Note: the PDK is modified. The flow below ran on IHP SG13G2 with a modified .lib file, in which the cells' delays, pin capacitances and power were randomly rescaled. The results are therefore not those of the original IHP SG13G2. The other PDK files (.lef, .gds, wire RC) are unchanged.

<file path="config.mk">
export PLATFORM = ihp-sg13g2
export DESIGN_NAME = atomrvcore_mdu
export DESIGN_NICKNAME = d
export VERILOG_FILES = /design/src/rtl/atomrvcore_mdu_pkg.sv /design/src/rtl/atomrvcore_mdu_negate.sv /design/src/rtl/atomrvcore_mdu.sv
export SDC_FILE = /design/constraint.sdc
export NUM_CORES = 1
export LEC_CHECK = 0
export ABC_CLOCK_PERIOD_IN_PS = 6100
export BUFFER_PORTS_ARGS = -buffer_cell sg13g2_buf_2
export CAP_MARGIN = 20
export CORE_MARGIN = 20
export CORE_UTILIZATION = 60
export CTS_CLUSTER_DIAMETER = 120
export DETAILED_ROUTE_END_ITERATION = 10
export LIB_FILES = /design/modified/sg13g2_stdcell_typ_1p20V_25C.lib
export PLACE_DENSITY = 0.87
export SYNTH_ARGS = -nofsm -noshare
export SYNTH_HDL_FRONTEND = slang
export SYNTH_SLANG_ARGS = --single-unit
export TNS_END_PERCENT = 50
</file>
<file path="constraint.sdc">
create_clock -name clk_i -period 6.1 [get_ports clk_i]
set_input_delay 1.83 -clock clk_i [delete_from_list [all_inputs] [get_ports clk_i]]
set_output_delay 1.83 -clock clk_i [all_outputs]
set_load 0.01 [all_outputs]
</file>
<file path="src/rtl/atomrvcore_mdu_pkg.sv">
// Shared definitions for the atomRVCORE multiply/divide unit: opcodes, FSM states
// and the operation classes latched at accept.
package atomrvcore_mdu_pkg;

    localparam int MDU_DATAWIDTH    = 32;
    localparam int MDU_OPCODE_WIDTH = 6;

    // RV32M opcodes, placed in the ALU opcode space
    localparam logic [5:0] OP_MUL    = 6'b010_010;
    localparam logic [5:0] OP_MULH   = 6'b010_011;
    localparam logic [5:0] OP_MULHSU = 6'b010_100;
    localparam logic [5:0] OP_MULHU  = 6'b010_101;
    localparam logic [5:0] OP_DIV    = 6'b010_110;
    localparam logic [5:0] OP_DIVU   = 6'b010_111;
    localparam logic [5:0] OP_REM    = 6'b011_000;
    localparam logic [5:0] OP_REMU   = 6'b011_001;

    typedef enum logic [1:0] {
        ST_IDLE,
        ST_CALC,
        ST_FIX,
        ST_DONE
    } mdu_state_e;

    // Which half / which divide output ends up in the result
    typedef enum logic [1:0] {
        KIND_MUL_LO,
        KIND_MUL_HI,
        KIND_QUOT,
        KIND_REM
    } mdu_kind_e;

    function automatic logic is_div_kind(input mdu_kind_e kind);
        return (kind == KIND_QUOT) || (kind == KIND_REM);
    endfunction

endpackage

</file>
<file path="src/rtl/atomrvcore_mdu_negate.sv">
// Conditional two's-complement: bit i flips when negating and any lower bit is set.
module atomrvcore_mdu_negate #(
    parameter int WIDTH = 32
) (
    input  logic             i_neg,
    input  logic [WIDTH-1:0] i_data,
    output logic [WIDTH-1:0] o_data
);

    logic [WIDTH-1:0] w_seen;

    assign w_seen[0] = 1'b0;

    generate
        for (genvar gi = 0; gi < WIDTH - 1; gi++) begin : g_seen
            assign w_seen[gi+1] = w_seen[gi] | i_data[gi];
        end
        for (genvar gi = 0; gi < WIDTH; gi++) begin : g_out
            assign o_data[gi] = i_data[gi] ^ (i_neg & w_seen[gi]);
        end
    endgenerate

endmodule

</file>
<file path="src/rtl/atomrvcore_mdu.sv">
// Iterative RV32M multiply/divide unit: shift-add multiplier and restoring divider
// sharing one accumulator, with valid/ready handshakes on both sides and a kill input.
module atomrvcore_mdu
    import atomrvcore_mdu_pkg::*;
#(
    parameter int DATAWIDTH    = MDU_DATAWIDTH,
    parameter int OPCODE_WIDTH = MDU_OPCODE_WIDTH
) (
    input  logic                    clk_i,
    input  logic                    rst_i,
    input  logic                    kill_i,
    input  logic                    in_valid_i,
    output logic                    in_ready_o,
    input  logic [OPCODE_WIDTH-1:0] ALUop_i,
    input  logic [DATAWIDTH-1:0]    operand_A,
    input  logic [DATAWIDTH-1:0]    operand_B,
    output logic                    out_valid_o,
    input  logic                    out_ready_i,
    output logic [DATAWIDTH-1:0]    result_o
);

    localparam int DW = DATAWIDTH;
    localparam int CW = $clog2(DATAWIDTH) + 1;
    localparam int AW = 2 * DATAWIDTH + 1;
    localparam logic [DW-1:0] MIN_VAL  = {1'b1, {(DW-1){1'b0}}};
    localparam logic [CW-1:0] LAST_ITR = CW'(DATAWIDTH - 1);

    mdu_state_e        r_state;
    logic [CW-1:0]     r_cnt;
    logic [AW-1:0]     r_acc;
    logic [DW-1:0]     r_opnd;
    mdu_kind_e         r_kind;
    logic              r_res_neg;
    logic [DW-1:0]     r_result;

    // ---------------- request decode ----------------
    mdu_kind_e         w_kind;
    logic              w_known;
    logic              w_a_signed;
    logic              w_b_signed;

    always_comb begin
        w_kind     = KIND_MUL_LO;
        w_known    = 1'b1;
        w_a_signed = 1'b0;
        w_b_signed = 1'b0;
        case (ALUop_i)
            OPCODE_WIDTH'(OP_MUL):    w_kind = KIND_MUL_LO;
            OPCODE_WIDTH'(OP_MULH):   begin w_kind = KIND_MUL_HI; w_a_signed = 1'b1; w_b_signed = 1'b1; end
            OPCODE_WIDTH'(OP_MULHSU): begin w_kind = KIND_MUL_HI; w_a_signed = 1'b1; end
            OPCODE_WIDTH'(OP_MULHU):  w_kind = KIND_MUL_HI;
            OPCODE_WIDTH'(OP_DIV):    begin w_kind = KIND_QUOT; w_a_signed = 1'b1; w_b_signed = 1'b1; end
            OPCODE_WIDTH'(OP_DIVU):   w_kind = KIND_QUOT;
            OPCODE_WIDTH'(OP_REM):    begin w_kind = KIND_REM; w_a_signed = 1'b1; w_b_signed = 1'b1; end
            OPCODE_WIDTH'(OP_REMU):   w_kind = KIND_REM;
            default:                  w_known = 1'b0;
        endcase
    end

    logic              w_a_neg;
    logic              w_b_neg;
    logic              w_is_div;
    logic              w_res_neg;
    logic              w_b_zero;
    logic              w_ovf;
    logic [DW-1:0]     w_a_mag;
    logic [DW-1:0]     w_b_mag;

    assign w_a_neg   = w_a_signed & operand_A[DW-1];
    assign w_b_neg   = w_b_signed & operand_B[DW-1];
    assign w_is_div  = is_div_kind(w_kind);
    // Remainder follows the dividend; product and quotient follow the sign product
    assign w_res_neg = (w_kind == KIND_REM) ? w_a_neg : (w_a_neg ^ w_b_neg);
    assign w_b_zero  = (operand_B == '0);
    assign w_ovf     = w_a_signed & (operand_A == MIN_VAL) & (&operand_B);

    atomrvcore_mdu_negate #(.WIDTH(DW)) u_neg_a (
        .i_neg  (w_a_neg),
        .i_data (operand_A),
        .o_data (w_a_mag)
    );

    atomrvcore_mdu_negate #(.WIDTH(DW)) u_neg_b (
        .i_neg  (w_b_neg),
        .i_data (operand_B),
        .o_data (w_b_mag)
    );

    // ---------------- iteration datapath ----------------
    logic [DW:0]       w_mul_sum;
    logic [AW-1:0]     w_mul_next;
    logic [DW:0]       w_rem_sh;
    logic [DW+1:0]     w_diff;
    logic              w_borrow;
    logic [AW-1:0]     w_div_next;

    // Multiply: add multiplicand into the high half when the multiplier LSB is set, then shift right
    assign w_mul_sum  = {1'b0, r_acc[2*DW-1:DW]} + (r_acc[0] ? {1'b0, r_opnd} : '0);
    assign w_mul_next = {1'b0, w_mul_sum, r_acc[DW-1:1]};

    // Divide: shift the next dividend bit into the partial remainder and try the subtract
    assign w_rem_sh   = {r_acc[2*DW-1:DW], r_acc[DW-1]};
    assign w_diff     = {r_acc[AW-1], w_rem_sh} - {2'b00, r_opnd};
    assign w_borrow   = w_diff[DW+1];
    assign w_div_next = {(w_borrow ? w_rem_sh : w_diff[DW:0]), r_acc[DW-2:0], ~w_borrow};

    // ---------------- sign fix-up ----------------
    logic [2*DW-1:0]   w_fix_in;
    logic [2*DW-1:0]   w_fix_out;
    logic [DW-1:0]     w_fix_result;

    always_comb begin
        w_fix_in = r_acc[2*DW-1:0];
        if (r_kind == KIND_QUOT)
            w_fix_in = {{DW{1'b0}}, r_acc[DW-1:0]};
        else if (r_kind == KIND_REM)
            w_fix_in = {{DW{1'b0}}, r_acc[2*DW-1:DW]};
    end

    atomrvcore_mdu_negate #(.WIDTH(2 * DW)) u_neg_fix (
        .i_neg  (r_res_neg),
        .i_data (w_fix_in),
        .o_data (w_fix_out)
    );

    assign w_fix_result = (r_kind == KIND_MUL_HI) ? w_fix_out[2*DW-1:DW] : w_fix_out[DW-1:0];

    // ---------------- control ----------------
    always_ff @(posedge clk_i) begin
        if (rst_i) begin
            r_state   <= ST_IDLE;
            r_cnt     <= '0;
            r_acc     <= '0;
            r_opnd    <= '0;
            r_kind    <= KIND_MUL_LO;
            r_res_neg <= 1'b0;
            r_result  <= '0;
        end else if (kill_i) begin
            r_state <= ST_IDLE;
        end else begin
            case (r_state)
                ST_IDLE: begin
                    if (in_valid_i) begin
                        r_cnt     <= '0;
                        r_kind    <= w_kind;
                        r_res_neg <= w_res_neg;
                        r_opnd    <= w_is_div ? w_b_mag : w_a_mag;
                        r_acc     <= {{(DW+1){1'b0}}, (w_is_div ? w_a_mag : w_b_mag)};
                        if (!w_known) begin
                            r_result <= '0;
                            r_state  <= ST_DONE;
                        end else if (w_is_div && w_b_zero) begin
                            r_result <= (w_kind == KIND_REM) ? operand_A : '1;
                            r_state  <= ST_DONE;
                        end else if (w_is_div && w_ovf) begin
                            r_result <= (w_kind == KIND_REM) ? '0 : MIN_VAL;
                            r_state  <= ST_DONE;
                        end else begin
                            r_state <= ST_CALC;
                        end
                    end
                end
                ST_CALC: begin
                    r_acc <= is_div_kind(r_kind) ? w_div_next : w_mul_next;
                    r_cnt <= r_cnt + 1'b1;
                    if (r_cnt == LAST_ITR)
                        r_state <= ST_FIX;
                end
                ST_FIX: begin
                    r_result <= w_fix_result;
                    r_state  <= ST_DONE;
                end
                ST_DONE: begin
                    if (out_ready_i)
                        r_state <= ST_IDLE;
                end
                default: r_state <= ST_IDLE;
            endcase
        end
    end

    assign in_ready_o  = (r_state == ST_IDLE);
    assign out_valid_o = (r_state == ST_DONE);
    assign result_o    = out_valid_o ? r_result : '0;

endmodule

</file>
<file path="ihp-sg13g2_excerpts/config.mk">
# From ihp-sg13g2/config.mk (excerpt)
# The design's config.mk overrides what is set with ?=.
export DONT_USE_CELLS += \
sg13g2_lgcp_1 \
sg13g2_sighold \
sg13g2_slgcp_1 \
sg13g2_dfrbp_2
export IO_PLACER_V ?= Metal2
export IO_PLACER_H ?= Metal3
export MIN_ROUTING_LAYER    ?= Metal2
export MAX_ROUTING_LAYER    ?= Metal5
</file>
<file path="ihp-sg13g2_excerpts/tech.lef">
# From ihp-sg13g2/lef/sg13g2_tech.lef (excerpt)
LAYER Metal2
  TYPE ROUTING ;
  DIRECTION VERTICAL ;
  PITCH 0.48 ;
  WIDTH 0.20 ;
END Metal2
LAYER Metal3
  TYPE ROUTING ;
  DIRECTION HORIZONTAL ;
  PITCH 0.42 ;
  WIDTH 0.20 ;
END Metal3
LAYER Metal4
  TYPE ROUTING ;
  DIRECTION VERTICAL ;
  PITCH 0.48 ;
  WIDTH 0.20 ;
END Metal4
LAYER Metal5
  TYPE ROUTING ;
  DIRECTION HORIZONTAL ;
  PITCH 0.42 ;
  WIDTH 0.20 ;
END Metal5
# From ihp-sg13g2/lef/sg13g2_stdcell.lef (excerpt)
SITE CoreSite
  CLASS CORE ;
  SIZE 0.48 BY 3.78 ;
END CoreSite
</file>
<file path="ihp-sg13g2_excerpts/setRC.tcl">
# From ihp-sg13g2/setRC.tcl (excerpt)
# kohm/um and pF/um, for estimates until the routed wires are extracted.
set_layer_rc -layer Metal2 -resistance 2.53519E-03 -capacitance 1.69121E-04
set_layer_rc -layer Metal3 -resistance 1.54329E-03 -capacitance 1.82832E-04
set_layer_rc -layer Metal4 -resistance 6.31424E-04 -capacitance 1.66454E-04
set_layer_rc -layer Metal5 -resistance 6.84051E-04 -capacitance 8.57431E-05
set_wire_rc -signal -resistance 2.07259E-03 -capacitance 1.73072E-04
set_wire_rc -clock -resistance 2.48603E-03 -capacitance 1.44812E-04
</file>
<file path="ihp-sg13g2_excerpts/modified/cells.lib">
/* modified .lib: these are not the original PDK's values */
/* Excerpt of the modified library that the flow read. Cells: for some kinds of gate, the type with
   the most total area after synthesis of the first run. Some cells of the worst setup path after
   layout of the first run are included. Some of that path's arcs have their delay table, with only
   the index points near the path's slews and loads. Of an arc's conditions, only those that set its
   delay on the path are kept. Further tables are examples, with their first few index points only.
   Other cells, attributes and tables are omitted. */
/* /design/modified/sg13g2_stdcell_typ_1p20V_25C.lib (modified) */
library (sg13g2_stdcell_typ_1p20V_25C) {
  delay_model : table_lookup;
  capacitive_load_unit (1,pf);
  leakage_power_unit : "1pW";
  time_unit : "1ns";
  voltage_unit : "1V";
  input_threshold_pct_fall : 50;
  input_threshold_pct_rise : 50;
  nom_voltage : 1.2;
  output_threshold_pct_fall : 50;
  output_threshold_pct_rise : 50;
  slew_lower_threshold_pct_fall : 20;
  slew_lower_threshold_pct_rise : 20;
  slew_upper_threshold_pct_fall : 80;
  slew_upper_threshold_pct_rise : 80;
  power_lut_template (POWER_7x7ds1) {
    variable_1 : input_transition_time;
    variable_2 : total_output_net_capacitance;
  }
  lu_table_template (TIMING_DELAY_7x7ds1) {
    variable_1 : input_net_transition;
    variable_2 : total_output_net_capacitance;
  }
  power_lut_template (passive_POWER_7x1ds1) {
    variable_1 : input_transition_time;
  }
  cell (sg13g2_a21oi_1) {
    area : 9.072;
    cell_leakage_power : 172.86;
    pin (Y) {
      direction : "output";
      function : "!((A1*A2)+B1)";
      internal_power () {
        related_pin : "B1";
        rise_power (POWER_7x7ds1) {
          index_1 ("0.0186, 0.0966");
          index_2 ("0.001, 0.0234, 0.039");
          values ( \
            "0.0019843, 0.00238021, 0.00234369", \
            "0.00193171, 0.00216001, 0.00220251" \
          );
        }
      }
    }
    pin (A1) {
      direction : "input";
      capacitance : 0.00298378;
      rise_capacitance : 0.00295606;
      fall_capacitance : 0.0030115;
    }
    pin (A2) {
      direction : "input";
      capacitance : 0.003019;
      rise_capacitance : 0.00306486;
      fall_capacitance : 0.00297313;
    }
    pin (B1) {
      direction : "input";
      capacitance : 0.00284951;
      rise_capacitance : 0.00291931;
      fall_capacitance : 0.00277971;
    }
  }
  cell (sg13g2_a221oi_1) {
    area : 14.5152;
    pin (Y) {
      direction : "output";
      function : "!((A1*A2)+(B1*B2)+C1)";
      timing () {
        related_pin : "B1";
        timing_sense : negative_unate;
        timing_type : combinational;
        when : "(A1 * !A2 * B2 * !C1)";
        cell_rise (TIMING_DELAY_7x7ds1) {
          index_1 ("0.0966, 0.174, 0.3294, 0.6408");
          index_2 ("0.0234, 0.039");
          values ( \
            "0.606267, 0.86323", \
            "0.654566, 0.912174", \
            "0.748241, 1.01113", \
            "0.910544, 1.19689" \
          );
        }
      }
    }
    pin (A1) {
      direction : "input";
      capacitance : 0.00293688;
      rise_capacitance : 0.00291184;
      fall_capacitance : 0.00296193;
    }
    pin (A2) {
      direction : "input";
      capacitance : 0.00297245;
      rise_capacitance : 0.00302025;
      fall_capacitance : 0.00292465;
    }
    pin (B1) {
      direction : "input";
      capacitance : 0.00289528;
      rise_capacitance : 0.00288705;
      fall_capacitance : 0.00290352;
    }
    pin (B2) {
      direction : "input";
      capacitance : 0.00299038;
      rise_capacitance : 0.0030544;
      fall_capacitance : 0.00292638;
    }
    pin (C1) {
      direction : "input";
      capacitance : 0.00282734;
      rise_capacitance : 0.00290404;
      fall_capacitance : 0.00275065;
    }
  }
  cell (sg13g2_and2_1) {
    area : 9.072;
    cell_leakage_power : 111.464;
    pin (X) {
      direction : "output";
      function : "(A*B)";
      timing () {
        related_pin : "A";
        timing_sense : positive_unate;
        timing_type : combinational;
        cell_rise (TIMING_DELAY_7x7ds1) {
          index_1 ("0.0186, 0.0966, 0.174");
          index_2 ("0.001, 0.0234");
          values ( \
            "0.0921535, 0.187764", \
            "0.136897, 0.233861", \
            "0.166259, 0.264371" \
          );
        }
      }
    }
    pin (A) {
      direction : "input";
      capacitance : 0.00300022;
      rise_capacitance : 0.00300236;
      fall_capacitance : 0.00299807;
    }
    pin (B) {
      direction : "input";
      capacitance : 0.00299262;
      rise_capacitance : 0.00305561;
      fall_capacitance : 0.00292963;
    }
  }
  cell (sg13g2_buf_1) {
    area : 7.2576;
    cell_leakage_power : 173.198;
    pin (X) {
      direction : "output";
      function : "A";
      timing () {
        related_pin : "A";
        timing_sense : positive_unate;
        timing_type : combinational;
        cell_fall (TIMING_DELAY_7x7ds1) {
          index_1 ("0.0966, 0.174, 0.3294, 0.6408");
          index_2 ("0.0234, 0.039");
          values ( \
            "0.211783, 0.263857", \
            "0.243561, 0.295798", \
            "0.289938, 0.342032", \
            "0.353535, 0.405682" \
          );
        }
      }
    }
    pin (A) {
      direction : "input";
      capacitance : 0.00312348;
      rise_capacitance : 0.00316397;
      fall_capacitance : 0.00308299;
    }
  }
  cell (sg13g2_dfrbpq_1) {
    area : 48.9888;
    cell_leakage_power : 474.78;
    pin (Q) {
      direction : "output";
      function : "IQ";
      timing () {
        related_pin : "CLK";
        timing_sense : non_unate;
        timing_type : rising_edge;
        cell_fall (TIMING_DELAY_7x7ds1) {
          index_1 ("0.0186, 0.0966");
          index_2 ("0.0234, 0.039, 0.0648");
          values ( \
            "0.250942, 0.292477, 0.361031", \
            "0.296224, 0.337924, 0.406441" \
          );
        }
      }
    }
    pin (CLK) {
      direction : "input";
      capacitance : 0.0026035;
      rise_capacitance : 0.00279119;
      fall_capacitance : 0.00238453;
      internal_power () {
        rise_power (passive_POWER_7x1ds1) {
          index_1 ("0.0186, 0.0966, 0.174");
          values ( \
            "0.00629668, 0.00607648, 0.00609153" \
          );
        }
      }
    }
    pin (D) {
      direction : "input";
      capacitance : 0.00133444;
      rise_capacitance : 0.00132496;
      fall_capacitance : 0.00134394;
    }
    pin (RESET_B) {
      direction : "input";
      capacitance : 0.00478146;
      rise_capacitance : 0.00479079;
      fall_capacitance : 0.00477368;
    }
    ff (IQ,IQN) {
      clear : "RESET_B'";
      clocked_on : "CLK";
      next_state : "D";
    }
  }
  cell (sg13g2_inv_1) {
    area : 5.4432;
    cell_leakage_power : 72.4537;
    pin (Y) {
      direction : "output";
      function : "!(A)";
      timing () {
        related_pin : "A";
        timing_sense : negative_unate;
        timing_type : combinational;
        cell_rise (TIMING_DELAY_7x7ds1) {
          index_1 ("0.0186, 0.0966, 0.174");
          index_2 ("0.001, 0.0234");
          values ( \
            "0.0403068, 0.166398", \
            "0.0780735, 0.249663", \
            "0.0969402, 0.315619" \
          );
        }
      }
    }
    pin (A) {
      direction : "input";
      capacitance : 0.0031542;
      rise_capacitance : 0.00321112;
      fall_capacitance : 0.00309728;
    }
  }
  cell (sg13g2_mux2_1) {
    area : 18.144;
    cell_leakage_power : 300.534;
    pin (X) {
      direction : "output";
      function : "(!S*A0)+(S*A1)";
      timing () {
        related_pin : "S";
        timing_sense : negative_unate;
        timing_type : combinational;
        when : "(A0 * !A1)";
        cell_fall (TIMING_DELAY_7x7ds1) {
          index_1 ("0.6408, 1.263");
          index_2 ("0.001, 0.0234, 0.039");
          values ( \
            "0.27647, 0.344455, 0.381939", \
            "0.340145, 0.40887, 0.446314" \
          );
        }
      }
    }
    pin (A0) {
      direction : "input";
      capacitance : 0.00394838;
      rise_capacitance : 0.00400867;
      fall_capacitance : 0.00388807;
    }
    pin (A1) {
      direction : "input";
      capacitance : 0.00409615;
      rise_capacitance : 0.0041562;
      fall_capacitance : 0.00403609;
    }
    pin (S) {
      direction : "input";
      capacitance : 0.00717144;
      rise_capacitance : 0.00723716;
      fall_capacitance : 0.00710572;
    }
  }
  cell (sg13g2_nand2_1) {
    area : 7.2576;
    cell_leakage_power : 60.9342;
    pin (Y) {
      direction : "output";
      function : "!(A*B)";
      internal_power () {
        related_pin : "B";
        rise_power (POWER_7x7ds1) {
          index_1 ("0.0186, 0.0966, 0.174");
          index_2 ("0.001, 0.0234, 0.039");
          values ( \
            "0.0010358, 0.00111414, 0.00110104", \
            "0.000954796, 0.00104186, 0.00104462", \
            "0.00101657, 0.00100911, 0.00102882" \
          );
        }
      }
    }
    pin (A) {
      direction : "input";
      capacitance : 0.00317452;
      rise_capacitance : 0.0032204;
      fall_capacitance : 0.00312864;
    }
    pin (B) {
      direction : "input";
      capacitance : 0.00327593;
      rise_capacitance : 0.00340563;
      fall_capacitance : 0.00314622;
    }
  }
  cell (sg13g2_nand4_1) {
    area : 10.8864;
    pin (Y) {
      direction : "output";
      function : "!(A*B*C*D)";
      timing () {
        related_pin : "C";
        timing_sense : negative_unate;
        timing_type : combinational;
        cell_fall (TIMING_DELAY_7x7ds1) {
          index_1 ("0.0966, 0.174");
          index_2 ("0.001, 0.0234");
          values ( \
            "0.171938, 0.470847", \
            "0.201331, 0.513599" \
          );
        }
      }
    }
    pin (A) {
      direction : "input";
      capacitance : 0.00315813;
      rise_capacitance : 0.00319272;
      fall_capacitance : 0.00312354;
    }
    pin (B) {
      direction : "input";
      capacitance : 0.00331137;
      rise_capacitance : 0.00341768;
      fall_capacitance : 0.00320506;
    }
    pin (C) {
      direction : "input";
      capacitance : 0.00333198;
      rise_capacitance : 0.00345226;
      fall_capacitance : 0.00321169;
    }
    pin (D) {
      direction : "input";
      capacitance : 0.00329927;
      rise_capacitance : 0.0034334;
      fall_capacitance : 0.00316516;
    }
  }
  cell (sg13g2_nor2_1) {
    area : 7.2576;
    cell_leakage_power : 72.1434;
    pin (Y) {
      direction : "output";
      function : "!(A+B)";
      timing () {
        related_pin : "A";
        timing_sense : negative_unate;
        timing_type : combinational;
        cell_rise (TIMING_DELAY_7x7ds1) {
          index_1 ("0.0186, 0.0966, 0.174");
          index_2 ("0.001, 0.0234, 0.039");
          values ( \
            "0.0662777, 0.273209, 0.41506", \
            "0.103665, 0.322383, 0.464711", \
            "0.123979, 0.36529, 0.509433" \
          );
        }
      }
    }
    pin (A) {
      direction : "input";
      capacitance : 0.00352719;
      rise_capacitance : 0.00349413;
      fall_capacitance : 0.00356025;
    }
    pin (B) {
      direction : "input";
      capacitance : 0.00338611;
      rise_capacitance : 0.00347161;
      fall_capacitance : 0.00330059;
    }
  }
  cell (sg13g2_o21ai_1) {
    area : 9.072;
    cell_leakage_power : 189.96;
    pin (Y) {
      direction : "output";
      function : "!((A1+A2)*B1)";
      timing () {
        related_pin : "A1";
        timing_sense : negative_unate;
        timing_type : combinational;
        cell_fall (TIMING_DELAY_7x7ds1) {
          index_1 ("0.174, 0.3294");
          index_2 ("0.001, 0.0234");
          values ( \
            "0.0934814, 0.21455", \
            "0.115929, 0.264731" \
          );
        }
      }
    }
    pin (A1) {
      direction : "input";
      capacitance : 0.00340527;
      rise_capacitance : 0.00349882;
      fall_capacitance : 0.00331171;
    }
    pin (A2) {
      direction : "input";
      capacitance : 0.00337401;
      rise_capacitance : 0.00356282;
      fall_capacitance : 0.0031852;
    }
    pin (B1) {
      direction : "input";
      capacitance : 0.00324173;
      rise_capacitance : 0.00333262;
      fall_capacitance : 0.00315084;
    }
  }
  cell (sg13g2_or4_1) {
    area : 14.5152;
    cell_leakage_power : 109.216;
    pin (X) {
      direction : "output";
      function : "(A+B+C+D)";
      timing () {
        related_pin : "A";
        timing_sense : positive_unate;
        timing_type : combinational;
        cell_rise (TIMING_DELAY_7x7ds1) {
          index_1 ("0.0186, 0.0966, 0.174");
          index_2 ("0.001, 0.0234, 0.039");
          values ( \
            "0.078358, 0.159142, 0.210396", \
            "0.128331, 0.208937, 0.260209", \
            "0.162863, 0.244902, 0.295987" \
          );
        }
      }
    }
    pin (A) {
      direction : "input";
      capacitance : 0.00243258;
      rise_capacitance : 0.00244496;
      fall_capacitance : 0.0024202;
    }
    pin (B) {
      direction : "input";
      capacitance : 0.00234732;
      rise_capacitance : 0.00238032;
      fall_capacitance : 0.00231434;
    }
    pin (C) {
      direction : "input";
      capacitance : 0.00231653;
      rise_capacitance : 0.00236445;
      fall_capacitance : 0.00226861;
    }
    pin (D) {
      direction : "input";
      capacitance : 0.00223935;
      rise_capacitance : 0.00233738;
      fall_capacitance : 0.00214133;
    }
  }
  cell (sg13g2_tiehi) {
    area : 7.2576;
    cell_leakage_power : 54.0015;
    pin (L_HI) {
      direction : "output";
      function : "1";
    }
  }
  cell (sg13g2_xnor2_1) {
    area : 14.5152;
    cell_leakage_power : 249.302;
    pin (Y) {
      direction : "output";
      function : "!(A^B)";
      timing () {
        related_pin : "A";
        timing_sense : non_unate;
        timing_type : combinational;
        cell_rise (TIMING_DELAY_7x7ds1) {
          index_1 ("0.0186, 0.0966");
          index_2 ("0.001, 0.0234");
          values ( \
            "0.100633, 0.344868", \
            "0.151585, 0.404379" \
          );
        }
      }
    }
    pin (A) {
      direction : "input";
      capacitance : 0.00562179;
      rise_capacitance : 0.00565498;
      fall_capacitance : 0.0055886;
    }
    pin (B) {
      direction : "input";
      capacitance : 0.00508831;
      rise_capacitance : 0.00510961;
      fall_capacitance : 0.00506701;
    }
  }
}
</file>
Results with the modified .lib:
-- After elaboration in Yosys (flattened, before gate mapping)
Cells that the tools add are included.
- register bits: 140
- bits of input ports: 75
- output and inout bits: 34
- word-level logic and storage cells: 463
- $add $sub $neg: 3
- equal/unequal tests: 22
- muxes and demuxes: 32
- bitwise logic cells: 379
- reduce and logical (&&, ||, !) cells: 20
- operators by type and width (cell ; number):
    $mux W32 ; 11
    $mux W65 ; 2
    $pmux W65 S2 ; 1
    $and A1 B1 Y1 ; 129
    $mux W64 ; 2
    $xor A1 B1 Y1 ; 126
    $or A1 B1 Y1 ; 122
    $pmux W32 S2 ; 1
    $eq A6 B5 Y1 const B ; 9
    $sub A34 B32 Y34 ; 1
    $add A32 B32 Y33 ; 1
    $mux W33 ; 1
    $eq A32 B32 Y1 const B ; 1
    $logic_not A32 Y1 ; 1
    $reduce_and A32 Y1 ; 1
    $eq A2 B2 Y1 const B ; 6
    $mux W2 ; 6
    $pmux W6 S2 ; 1
    $reduce_and A3 Y1 ; 3
    $pmux W2 S4 ; 1
    $reduce_or A8 Y1 ; 1
    $add A6 B1 Y6 const B ; 1
    $mux W6 ; 1
    $pmux W2 S3 ; 1
    other kinds (14) ; 26

-- Longest topological paths before layout
Gate-level depths: netlist of the first run.
- depth in word-level cells: 69
- mapped depth: 19
- mapped depth without buffers: 13

-- By module
A second synthesis of the first run with hierarchy kept.
- cell total of the unflattened synthesis: 2601
- area, all modules: 30717.8 um^2
- by module, submodules not included (module ; times used ; cells each ; area each (um^2) ; seq. area each (um^2)):
    atomrvcore_mdu ; 1 ; 2206 ; 26350.5 ; 6858.4
    atomrvcore_mdu_negate at u_neg_fix ; 1 ; 203 ; 2229.9 ; 0.0
    atomrvcore_mdu_negate at u_neg_a ... ; 2 ; 96 ; 1068.7 ; 0.0

-- Worst setup path before layout of the first run
Ideal clock, no wire load.
- kind: input to register
- start point: input operand_A[0]
- end point: register r_result[21]
- setup time: 161 ps
- data arrival time: 5107 ps
- data required time: 5939 ps
- slack: 832 ps
- stages on the path: 19
- path buffers: 7
- path through: buf_4 nor4_2 and4_1 buf_2 nand4_1 buf_4 or4_1 buf_2 nor4_2 nand2b_1 nor4_2 nor4_1 nor2_2 and2_1 buf_8 buf_8 buf_8 o21ai_1 nor2_1
- cells in the longest elaborated chain, start to end: 6
- ends and longest elaborated chain (element ; line ; RTL):
    start: declaration ; atomrvcore_mdu.sv:15 ; input logic [DATAWIDTH-1:0] operand_A,
    $eq A32 B32 Y1 ; atomrvcore_mdu.sv:75 ; assign w_ovf = w_a_signed & (operand_A == MIN_VAL) & (&operand_B);
    $and A1 B1 Y1 (2 in series) ; atomrvcore_mdu.sv:75 ;
    $logic_and A1 B1 Y1 ; atomrvcore_mdu.sv:155 ; end else if (w_is_div && w_ovf) begin
    $ne A4 B2 Y1 (no line) ; -- ;
    $reduce_and A4 Y1 (no line) ; -- ;
    end signal: assignment ; atomrvcore_mdu.sv:153 ; r_result <= (w_kind == KIND_REM) ? operand_A : '1;
    end signal: assignment ; atomrvcore_mdu.sv:156 ; r_result <= (w_kind == KIND_REM) ? '0 : MIN_VAL;
    end signal: assignment ; atomrvcore_mdu.sv:170 ; r_result <= w_fix_result;
    end: declaration ; atomrvcore_mdu.sv:34 ; logic [DW-1:0] r_result;
Every way passes these cells.
A chain may end at the register's enable or synchronous reset.

-- Final worst setup path of the first run
- start point: register r_acc[40]
- end point: register r_acc[62]
- cells in the longest elaborated chain, start to end: 4
- elaborated cells on any way between the ends: 5
- those cells by class: add/sub (2); mux (3)
- ends and longest elaborated chain (element ; line ; RTL):
    start: declaration ; atomrvcore_mdu.sv:30 ; logic [AW-1:0] r_acc;
    start signal: assignment ; atomrvcore_mdu.sv:148 ; r_acc <= {{(DW+1){1'b0}}, (w_is_div ? w_a_mag : w_b_mag)};
    start signal: assignment ; atomrvcore_mdu.sv:164 ; r_acc <= is_div_kind(r_kind) ? w_div_next : w_mul_next;
    $sub A34 B32 Y34 ; atomrvcore_mdu.sv:103 ; assign w_diff = {r_acc[AW-1], w_rem_sh} - {2'b00, r_opnd};
    $mux W33 ; atomrvcore_mdu.sv:105 ; assign w_div_next = {(w_borrow ? w_rem_sh : w_diff[DW:0]), r_acc[DW-2:0], ~w_borrow};
    $mux W65 (*) ; atomrvcore_mdu.sv:164 ;
    $pmux W65 S2 (*) ; atomrvcore_mdu.sv:141 ; case (r_state)
Every way passes the cells marked *; elsewhere a longest branch is shown, timed or not.

-- The excerpt's cells in the synthesized netlist of the first run
- instances and area (cell type ; number ; area of all instances (um^2)):
    dfrbpq_1 ; 140 ; 6858.4
    a21oi_1 ; 291 ; 2640.0
    nand2_1 ; 356 ; 2583.7
    xnor2_1 ; 156 ; 2264.4
    o21ai_1 ; 246 ; 2231.7
    nor2_1 ; 296 ; 2148.2
    buf_1 ; 193 ; 1400.7
    mux2_1 ; 61 ; 1106.8
    and2_1 ; 78 ; 707.6
    a221oi_1 ; 27 ; 391.9
    inv_1 ; 62 ; 337.5
    nand4_1 ; 31 ; 337.5
    or4_1 ; 13 ; 188.7
    tiehi ; 1 ; 7.3
    types not in the excerpt (26) ; 649 ; 7432.2
    total ; 2600 ; 30636.5

-- Slew, load and delay along the final worst setup path of the first run
Extracted parasitics: loads include the wires, and delays are computed at the effective capacitance, not at the whole load.
- kind: register to register
- launch clock arrival: 0.6802 ns
- arc by arc (cell type ; timing arc ; transitions ; input wire delay (ns) ; input transition (ns) ; load (pF) ; arc delay (ns)):
    dfrbpq_1 ; CLK->Q ; rise->fall ; 0.0000 ; 0.0400 ; 0.0518 ; 0.3380
    buf_1 ; A->X ; fall->fall ; 0.0015 ; 0.1958 ; 0.0341 ; 0.2855
    nand2_1 ; A->Y ; fall->rise ; 0.0004 ; 0.1672 ; 0.0117 ; 0.1712
    nand3_1 ; A->Y ; rise->fall ; 0.0000 ; 0.1553 ; 0.0141 ; 0.2892
    a221oi_1 ; C1->Y ; fall->rise ; 0.0002 ; 0.2496 ; 0.0075 ; 0.3357
    o21ai_1 ; A1->Y ; rise->fall ; 0.0001 ; 0.2990 ; 0.0201 ; 0.2333
    a21o_1 ; A2->X ; fall->fall ; 0.0004 ; 0.1745 ; 0.0294 ; 0.4353
    nand4_1 ; C->Y ; fall->rise ; 0.0008 ; 0.1946 ; 0.0179 ; 0.2632
    nand3_1 ; B->Y ; rise->fall ; 0.0005 ; 0.2001 ; 0.0086 ; 0.2558
    a221oi_1 ; B1->Y ; fall->rise ; 0.0001 ; 0.1926 ; 0.0360 ; 0.8734
    a221oi_1 ; A1->Y ; rise->fall ; 0.0013 ; 0.9249 ; 0.0059 ; 0.5146
    nor3_1 ; B->Y ; fall->rise ; 0.0001 ; 0.4208 ; 0.0291 ; 0.7151
    mux2_1 ; S->X ; rise->fall ; 0.0008 ; 0.6552 ; 0.0039 ; 0.2868
    nor2_1 ; A->Y ; fall->rise ; 0.0000 ; 0.0454 ; 0.0080 ; 0.1449
    nand4_1 ; C->Y ; rise->fall ; 0.0001 ; 0.1484 ; 0.0036 ; 0.2268
- data arrival time: 6.0555 ns
- data required time: 6.6020 ns
- slack: 0.5465 ns

Results with the modified .lib:
==> results of run 1 <==
[how the worst max path moves through the flow]
| stage | to | slack [ns] | cells after the start |
|---|---|---|---|
| floorplan | r_result[21] | 0.83 | 19 |
| global placement | r_result[6] | 0.23 | 17 |
| detailed placement | r_result[6] | 0.12 | 17 |
| CTS | r_acc[41] | 0.58 | 15 |
| global route | r_acc[41] | 0.09 | 15 |
| finish | r_acc[62] | 0.55 | 14 |
[state kept, by name (all words and copies together), names as in the netlist]
register / flops
r_acc: 65
r_opnd: 32
r_result: 32
r_cnt: 6
r_kind: 2
r_state: 2
r_res_neg: 1
[worst max-delay path: cells and delay by family (launching register included)]
kind / cells / cell delay (ns)
AND/OR/NAND/NOR: 7 / 2.07
buffers and inverters: 1 / 0.29
flip-flops: 1 / 0.34
multiplexers: 1 / 0.29
AO/OA/AOI/OAI: 5 / 2.39
[cells by family after synthesis]
| kind of cell | count (synthesis) |
|---|---|
| XOR/XNOR | 229 |
| flip-flops | 140 |
| AO/OA/AOI/OAI | 653 |
| buffers and inverters | 378 |
| other | 1 |
| AND/OR/NAND/NOR | 1138 |
| multiplexers | 61 |
[power groups by stage]
| stage | Combinational [uW] | Sequential (uW) | Clock (uW) |
|---|---|---|---|
| floorplan | 421 | 757 | 0 |
| global placement | 521 | 788 | 0 |
| global route | 620 | 786 | 1170 |
| CTS | 549 | 781 | 1120 |
| detailed placement | 541 | 790 | 0 |
| finish | 568 | 783 | 1120 |
[layer usage]
layer	up-vias	wire length [um]	track usage
Metal2	8899	35450	0.3686
Metal5	-	376	0
Metal3	1551	34540	0.2275
Metal4	41	10150	0.01771
Metal1	9204	-	-
[per-stage QoR]
step                  util  hold WS (ns)
global route        0.6621        0.4371
global placement    0.6305        0.3994
floorplan                -        0.3768
detailed placement  0.6305        0.4010
CTS                 0.6621        0.4183
finish              0.6621        0.4222
[cell usage in the layout (no fill, tap or decap), drive strengths merged]
master    n
a221oi   27
nor2b    54
nand3b    6
and3      8
mux2     61
or3      10
a22oi    38
nand3    93
nor3     75
and2     78
inv      73
tiehi   140
dfrbpq  140
nor4     42
nand2   357
and4      3
a21o     39
nand2b   42
a21oi   303
or2      17
xnor2   156
buf     439
xor2     73
o21ai   246
or4      13
nor2    309
nand4    31
[final cells by class]
type / instances / share of cell area
flip-flops and latches: 140 / 0.2059
inverters: 73 / 0.01274
multi-input cells: 2081 / 0.6131
clock buffers: 61 / 0.04776
repair buffers: 378 / 0.09003
tie cells: 140 / 0.03050
==> impl_metrics.json, run 1 <==
{
  "status": "finished, violations left",
  "violations": "max-fanout violations",
  "cp_slowest_cell": "a221oi_1",
  "slew_violations": 0,
  "rr_worst_depth": 14,
  "clk_pin_slew_ns": 0.04,
  "maxSlewHeadroom": 0.6311,
  "cts_buffer_depth": 3,
  "synth_mux_area_frac": 0.03613,
  "power.internal_uw": 1597,
  "cp.required_ns": 6.60,
  "n_antenna_cell": 0,
  "register_area_mm2": 0.006858,
  "cts_root_buffer": "buf_8",
  "worstPathCellList": "buf_1 > nand2_1 > nand3_1 > a221oi_1 > o21ai_1 > a21o_1 > nand4_1 > nand3_1 > a221oi_1 > a221oi_1 > nor3_1 > mux2_1 > nor2_1 > nand4_1",
  "insertion_delay_ns": 0.69,
  "layout_setup_ws_ns": 0.5465,
  "routedWlPerCell_um": 28.03,
  "tightestPinTransition_ns": 0.9249,
  "initial_core_util": 0.6089,
  "cp-end-kind": "flip-flop",
  "synthTopCellsByArea": "dfrbpq_1 22%, a21oi_1 8.6%, nand2_1 8.4%",
  "syn_avg_cell_area_um2": 11.78,
  "synth_common_cells": "356 x nand2_1, 296 x nor2_1, 291 x a21oi_1, 246 x o21ai_1, 193 x buf_1",
  "ir_worst_vdd_uv": 1958,
  "antenna_found_initial": 0,
  "num-fill-cells": 2575,
  "fp.coreArea_mm2": 0.05031,
  "pin_count": 109,
  "synth-seq-cells": 140,
  "num_rows": 59,
  "cts_tree": "done",
  "worstPathArrival_ns": 6.06,
  "crit_type": "reg2reg",
  "multi_input_area_mm2": 0.02042,
  "synthToLayoutAreaGrowth_pct": 8.735,
  "die_x_um": 266.0,
  "drt_first_iter_violations": 2195,
  "fin_skew_ns": 0.01526,
  "synth.lib_cells_used.distinct": 40,
  "critPathLaunchType": "flip-flop",
  "fin_crit_ns": 5.553,
  "yosysTopAreaCell": "dfrbpq_1",
  "switching_share": 0.3543,
  "fmax_ghz": 0.1801,
  "ant_nets": 0,
  "synth_flop_cell": "dfrbpq_1",
  "gp_congestion": 0.5981,
  "max-cap-violations": 0,
  "cts_made_buffers": 49,
  "holdPathStages": 2,
  "cp_max_fo": 7,
  "p_leak_uw": 1.272,
  "min_to": "r_result[19]",
  "p_sw_uw": 876.7,
  "avgViaCountPerCell": 6.855,
  "ctsResizeCount": 0,
  "synth_compound_area_frac": 0.2071,
  "slowest_delay_ns": 0.87,
  "drive_above_1_share": 0.07866,
  "synthXorXnorAreaFrac": 0.1085,
  "place_inst": 2812,
  "synth_comb_area_leader": "simple AND/OR/NAND/NOR gates",
  "die-area_mm2": 0.07074,
  "powerDensity_mw_per_mm2": 74.28,
  "cts.sinks": 140,
  "min-delay-start": "r_result[19]",
  "drv_fanout": 1,
  "cts-htree-levels": 5,
  "synth-warning-count": 1,
  "taps": 0,
  "yosysMostFrequentCell": "nand2_1",
  "io_buffer_count": 108,
  "grt_pass1_vias": 17990,
  "synth_top_area_frac": 0.2239,
  "hold_class": "reg2reg",
  "power.total_uw": 2474,
  "overflow": 0,
  "ctsHoldBuffers": 0,
  "vias": 19700,
  "ys_seq_area_frac": 0.2239,
  "drc": 0,
  "rsz0062_at_grt": "no",
  "p_comb_frac": 0.229,
  "p_seq_frac": 0.316,
  "die_h_um": 266.0,
  "final_area_mm2": 0.03331,
  "cts_setup_buffers": 0,
  "grt_max_degree": 17,
  "reg2reg_from": "r_acc[40]",
  "startpoint": "r_acc[40]",
  "hold_violations": 0,
  "dp_slack_ns": 0.1207,
  "synthCells": 2600,
  "firstDrtPassIters": 5,
  "dp_hpwl_mm": 64.88,
  "p_clk_frac": 0.454,
  "setup_viol": 0,
  "tns_ns": 0,
  "routed_wl_mm": 80.52,
  "post_dp_cell_area_mm2": 0.03172,
  "yosys.area_share.simple": 0.3149,
  "crit_top_cell": "a221oi_1",
  "grt_util_all_layers": 0.1493,
  "r2r-end": "r_acc[62]",
  "r2r_slack_ns": 0.55,
  "period_share": 0.9104,
  "final_cells": 2873,
  "netlist_area_mm2": 0.03064,
  "finalNetCount": 2938,
  "grt_pass1_wl_mm": 124.0
}
(Power assumes the default switching activity.)
==> run 2, diff against run 1 <==
Settings changed: ABC_CLOCK_PERIOD_IN_PS 6100 to 5700.
Clock period 6.1 ns to 5.7 ns, I/O delays scaled along.
Results with the modified .lib:
==> run 2 against run 1 <==
  * The flow still finishes with violations (max-fanout violations)
  * First-iteration DRC count fell by 9.3%
  * Non-clock buffer count fell by 3
  * Final cell count fell by 0.10%
  * Sequential share of layout area barely moved
  * Clock-buffer cell count did not move
  * Cell area barely moved
  * Highest routed layer unchanged
==> impl_metrics.json, run 2 (same netlist as run 1, synthesis figures left out) <==
{
  "status": "finished, violations left",
  "violations": "max-fanout violations",
  "fp.coreArea_mm2": 0.05031,
  "io_buffer_count": 108,
  "cts_setup_buffers": 0,
  "r2r_slack_ns": 0.49,
  "hold_class": "reg2reg",
  "rr_worst_depth": 14,
  "routedWlPerCell_um": 28.24,
  "metal2_length_mm": 35.66,
  "drv_fanout": 1,
  "vias": 19650,
  "die_h_um": 266.0,
  "pin_count": 109,
  "reg2reg_from": "r_opnd[8]",
  "ant_nets": 0,
  "n_antenna_cell": 0,
  "hold_violations": 0,
  "clk_pin_slew_ns": 0.04,
  "cts_tree": "done",
  "cp_max_fo": 8,
  "rsz0062_at_grt": "no",
  "drt_first_iter_violations": 1991,
  "reg.largest.list": "r_acc: 65 flops, r_opnd: 32 flops, r_result: 32 flops",
  "num-fill-cells": 2606,
  "metal4WireLength_mm": 10.49,
  "ctsResizeCount": 0,
  "drc": 0,
  "initial_core_util": 0.6089,
  "fmax_ghz": 0.1908,
  "min-delay-start": "r_result[25]",
  "firstDrtPassIters": 5,
  "p_leak_uw": 1.268,
  "cts_buffer_depth": 3,
  "finalNetCount": 2935,
  "routed_wl_mm": 81.06,
  "crit_type": "in2reg",
  "fin_skew_ns": 0.02285,
  "synthToLayoutAreaGrowth_pct": 8.699,
  "cp-end-kind": "flip-flop",
  "dp_hpwl_mm": 64.72,
  "slew_violations": 0,
  "final_cells": 2870,
  "tns_ns": 0,
  "insertion_delay_ns": 0.70,
  "r2r-end": "r_acc[62]",
  "drive_above_1_share": 0.08084,
  "place_inst": 2809,
  "max-cap-violations": 0,
  "largest_reg_flops": 65,
  "cts_root_buffer": "buf_8",
  "regMostFlops": "r_acc",
  "maxSlewHeadroom": 0.6174,
  "metal3_wirelength_mm": 34.66,
  "holdPathStages": 2,
  "cp.required_ns": 6.23,
  "grt_max_degree": 17,
  "ir_worst_vdd_uv": 3233,
  "final_common_cell": "nand2_1",
  "ctsHoldBuffers": 0,
  "grt_pass1_vias": 17860,
  "fin_crit_ns": 5.240,
  "min_to": "r_result[25]",
  "cts_made_buffers": 49,
  "worstPathArrival_ns": 5.77,
  "antenna_found_initial": 0,
  "tightestPinTransition_ns": 0.9593,
  "powerDensity_mw_per_mm2": 79.65,
  "grt_util_all_layers": 0.1484,
  "taps": 0,
  "setup_viol": 0,
  "overflow": 0,
  "most-common-layout-cells": "356 x nand2_1, 296 x nor2_1, 291 x a21oi_1",
  "period_share": 0.9193,
  "cts.sinks": 140,
  "gp_congestion": 0.6005,
  "power.total_uw": 2653,
  "num_rows": 59,
  "die_x_um": 266.0,
  "critPathLaunchType": "input port",
  "cts-htree-levels": 5,
  "startpoint": "operand_B[0]",
  "grt_pass1_wl_mm": 123.1,
  "die-area_mm2": 0.07074,
  "avgViaCountPerCell": 6.848
}
## run 2: per-stage QoR
stage / worst slack (ns) / utilization / cell area, um^2 / hold slack (ns)
floorplan: 0.5519 / - / 31650 / 0.3768
global placement: 0.01095 / 0.6303 / 31710 / 0.3985
detailed placement: -0.1123 / 0.6303 / 31710 / 0.4027
CTS: 0.6269 / 0.6619 / 33300 / 0.4183
global route: 0.08670 / 0.6619 / 33300 / 0.4374
finish: 0.4599 / 0.6619 / 33300 / 0.4180
## run 2: critical path, stage by stage
cell	delay, ns
buf_2	0.14
nor4_2	0.34
and4_1	0.37
nand4_1	0.47
nor4_2	0.39
nor2b_2	0.34
nand2_2	0.17
nor4_2	0.35
nor4_1	0.23
nor2_2	0.19
and2_1	0.33
buf_8	0.24
buf_2	0.20
nand2_1	0.13
o21ai_1	0.08
nor2_1	0.09
## run 2: worst max-delay path by stage
stage | endpoint | slack (ns) | cells past startpoint
floorplan | r_result[21] | 0.55 | 19
global placement | r_result[22] | 0.01 | 16
detailed placement | r_result[23] | -0.11 | 16
CTS | r_result[27] | 0.63 | 16
global route | r_acc[38] | 0.09 | 16
finish | r_result[27] | 0.46 | 16
## run 2: layer usage
metal,vias up,GRT usage,share of wire
Metal2,8866,0.3641,0.44
Metal3,1564,0.2234,0.43
Metal4,40,0.02337,0.13
Metal1,9183,-,-
Metal5,-,0,0.0032
## run 2: area by class of cell
| type | count | area [um^2] | area share |
|---|---|---|---|
| clock buffer | 61 | 1591 | 0.04778 |
| multi-input combinational | 2081 | 20420 | 0.6133 |
| tie | 140 | 1016 | 0.03051 |
| inverter | 73 | 424.6 | 0.01275 |
| sequential | 140 | 6858 | 0.2059 |
| timing repair buffer | 375 | 2988 | 0.08973 |
## run 2: power by group
group          switching (uW)  internal (uW)
Clock                     458            749
Combinational             436            170
Sequential               48.6            790
Total                     942           1710
==> run 3, diff against run 2 <==
Settings changed: CORE_UTILIZATION 60 to 50, PLACE_DENSITY 0.87 to 0.75.
Results with the modified .lib:
==> run 3 against run 2 <==
  * Sequential power about the same
  * Sequential share of layout area is essentially flat
  * Wire length grew 0.22%
  * Critical path depth shrank 2
  * Highest routed layer unchanged
  * Global-route usage decreased by 2.1 points
  * Clock-buffer cell count stayed put
  * Non-clock buffer count increased by 10
  * Sequential cell count did not move
  * Critical endpoint is now r_acc[62]
  * Clock power hardly changed
  * Cell area is 0.13% higher
  * The run still ends with max-fanout violations unresolved
  * Utilization down 10 points
==> impl_metrics.json, run 3 (same netlist as run 1, synthesis figures left out) <==
{
  "avgViaCountPerCell": 6.633,
  "slew_violations": 0,
  "cp_max_fo": 6,
  "grt_pass1_vias": 17790,
  "dp_slack_ns": 0.01811,
  "fin_crit_ns": 5.243,
  "cp-end-kind": "flip-flop",
  "drt_first_iter_violations": 1600,
  "final_common_cell": "nand2_1",
  "switching_share": 0.3518,
  "grt_util_all_layers": 0.1273,
  "hold_class": "reg2reg",
  "powerDensity_mw_per_mm2": 79.17,
  "drc": 0,
  "ir_worst_vdd_uv": 2689,
  "cp.required_ns": 6.21,
  "worstPathCellList": "buf_1 > nand2_1 > nand3_1 > a221oi_1 > o21ai_1 > a21o_1 > nand4_1 > nand3_1 > a221oi_1 > a221oi_1 > nor3_1 > mux2_1 > nor2_1 > nand4_1",
  "grt_max_degree": 17,
  "startpoint": "r_acc[40]",
  "tightestPinTransition_ns": 0.8508,
  "cts_tree": "done",
  "crit_type": "reg2reg",
  "pin_count": 109,
  "cts.sinks": 140,
  "n_antenna_cell": 0,
  "routed_wl_mm": 81.23,
  "most-common-layout-cells": "356 x nand2_1, 296 x nor2_1, 291 x a21oi_1",
  "routedWlPerCell_um": 28.21,
  "cts_made_buffers": 49,
  "p_comb_frac": 0.232,
  "max-cap-violations": 0,
  "cts_buffer_depth": 3,
  "tns_ns": 0,
  "clk_pin_slew_ns": 0.04,
  "finalNetCount": 2945,
  "fin_skew_ns": 0.01053,
  "cts_root_buffer": "buf_8",
  "die_h_um": 287.5,
  "drv_fanout": 1,
  "vias": 19100,
  "whs_ns": 0.4170,
  "p_seq_frac": 0.318,
  "ant_nets": 0,
  "crit_top_cell": "a221oi_1",
  "worstPathArrival_ns": 5.75,
  "critPathLaunchType": "flip-flop",
  "utilization": 0.5576,
  "synthToLayoutAreaGrowth_pct": 8.842,
  "layout_setup_ws_ns": 0.4569,
  "violations": "max-fanout violations",
  "dp_hpwl_mm": 66.53,
  "antenna_found_initial": 0,
  "num_rows": 64,
  "maxSlewHeadroom": 0.6607,
  "die_x_um": 287.5,
  "io_buffer_count": 108,
  "gp_congestion": 0.5698,
  "overflow": 0,
  "drive_above_1_share": 0.07951,
  "p_sw_uw": 928.8,
  "period_share": 0.9198,
  "cts-htree-levels": 5,
  "die-area_mm2": 0.08268,
  "largest_reg_flops": 65,
  "reg2reg_from": "r_acc[40]",
  "regMostFlops": "r_acc",
  "initial_core_util": 0.5123,
  "status": "finished, violations left",
  "rsz0062_at_grt": "no",
  "ctsResizeCount": 0,
  "grt_pass1_wl_mm": 122.7,
  "firstDrtPassIters": 5,
  "reg.largest.list": "r_acc: 65 flops, r_opnd: 32 flops, r_result: 32 flops",
  "slowest_delay_ns": 0.85,
  "insertion_delay_ns": 0.69,
  "p_leak_uw": 1.792,
  "power.internal_uw": 1710,
  "power.total_uw": 2640,
  "min-delay-start": "r_result[29]",
  "ctsHoldBuffers": 0,
  "taps": 0,
  "cp_slowest_cell": "a221oi_1",
  "cts_setup_buffers": 0,
  "fp.coreArea_mm2": 0.05980,
  "setup_viol": 0,
  "hold_violations": 0,
  "p_clk_frac": 0.450,
  "fmax_ghz": 0.1907
}
## run 3: power groups by stage
stage	sequential [uW]	clock, uW	combinational (uW)
final	839	1190	613
after global routing	843	1240	675
after CTS	838	1190	599
after detailed placement	847	0	595
after global placement	847	0	579
after floorplan	810	0	451
## run 3: worst paths after layout
check,to,slack (ns),depth (start not counted)
max,r_acc[62],0.46,14
min,r_result[29],0.42,2
max reg2reg,r_acc[62],0.46,14
min reg2reg,r_result[29],0.42,2
## run 3: layer usage
layer   vias up  GRT usage  routed length (um)
Metal1     9229          -                   -
Metal2     8683     0.3016               36130
Metal3     1172     0.2038               36560
Metal4       20    0.01491                8417
Metal5        -          0                 123
## run 3: layout make-up
cell class | instances | area [um^2]
Inverter | 73 | 424.6
Tie cell | 140 | 1016
Fill cell | 3489 | 26460
Sequential cell | 140 | 6858
Timing Repair Buffer | 385 | 3032
Multi-Input combinational cell | 2081 | 20420
Clock buffer | 61 | 1591
## run 3: stage by stage
stage          instance area, um^2  std cells
6_report                     33350       2880
5_1_grt                      33350       2880
4_1_cts                      33350       2880
3_5_place_dp                 31760       2819
3_3_place_gp                 31760       2819
2_1_floorplan                31650       2739
## run 3: critical path, delay by kind of cell, from the launching register on
| kind | cells | cell delay, ns |
|---|---|---|
| compound gates | 5 | 2.29 |
| simple gates | 7 | 1.91 |
| flops | 1 | 0.30 |
| buf+inv | 1 | 0.28 |
| mux | 1 | 0.27 |
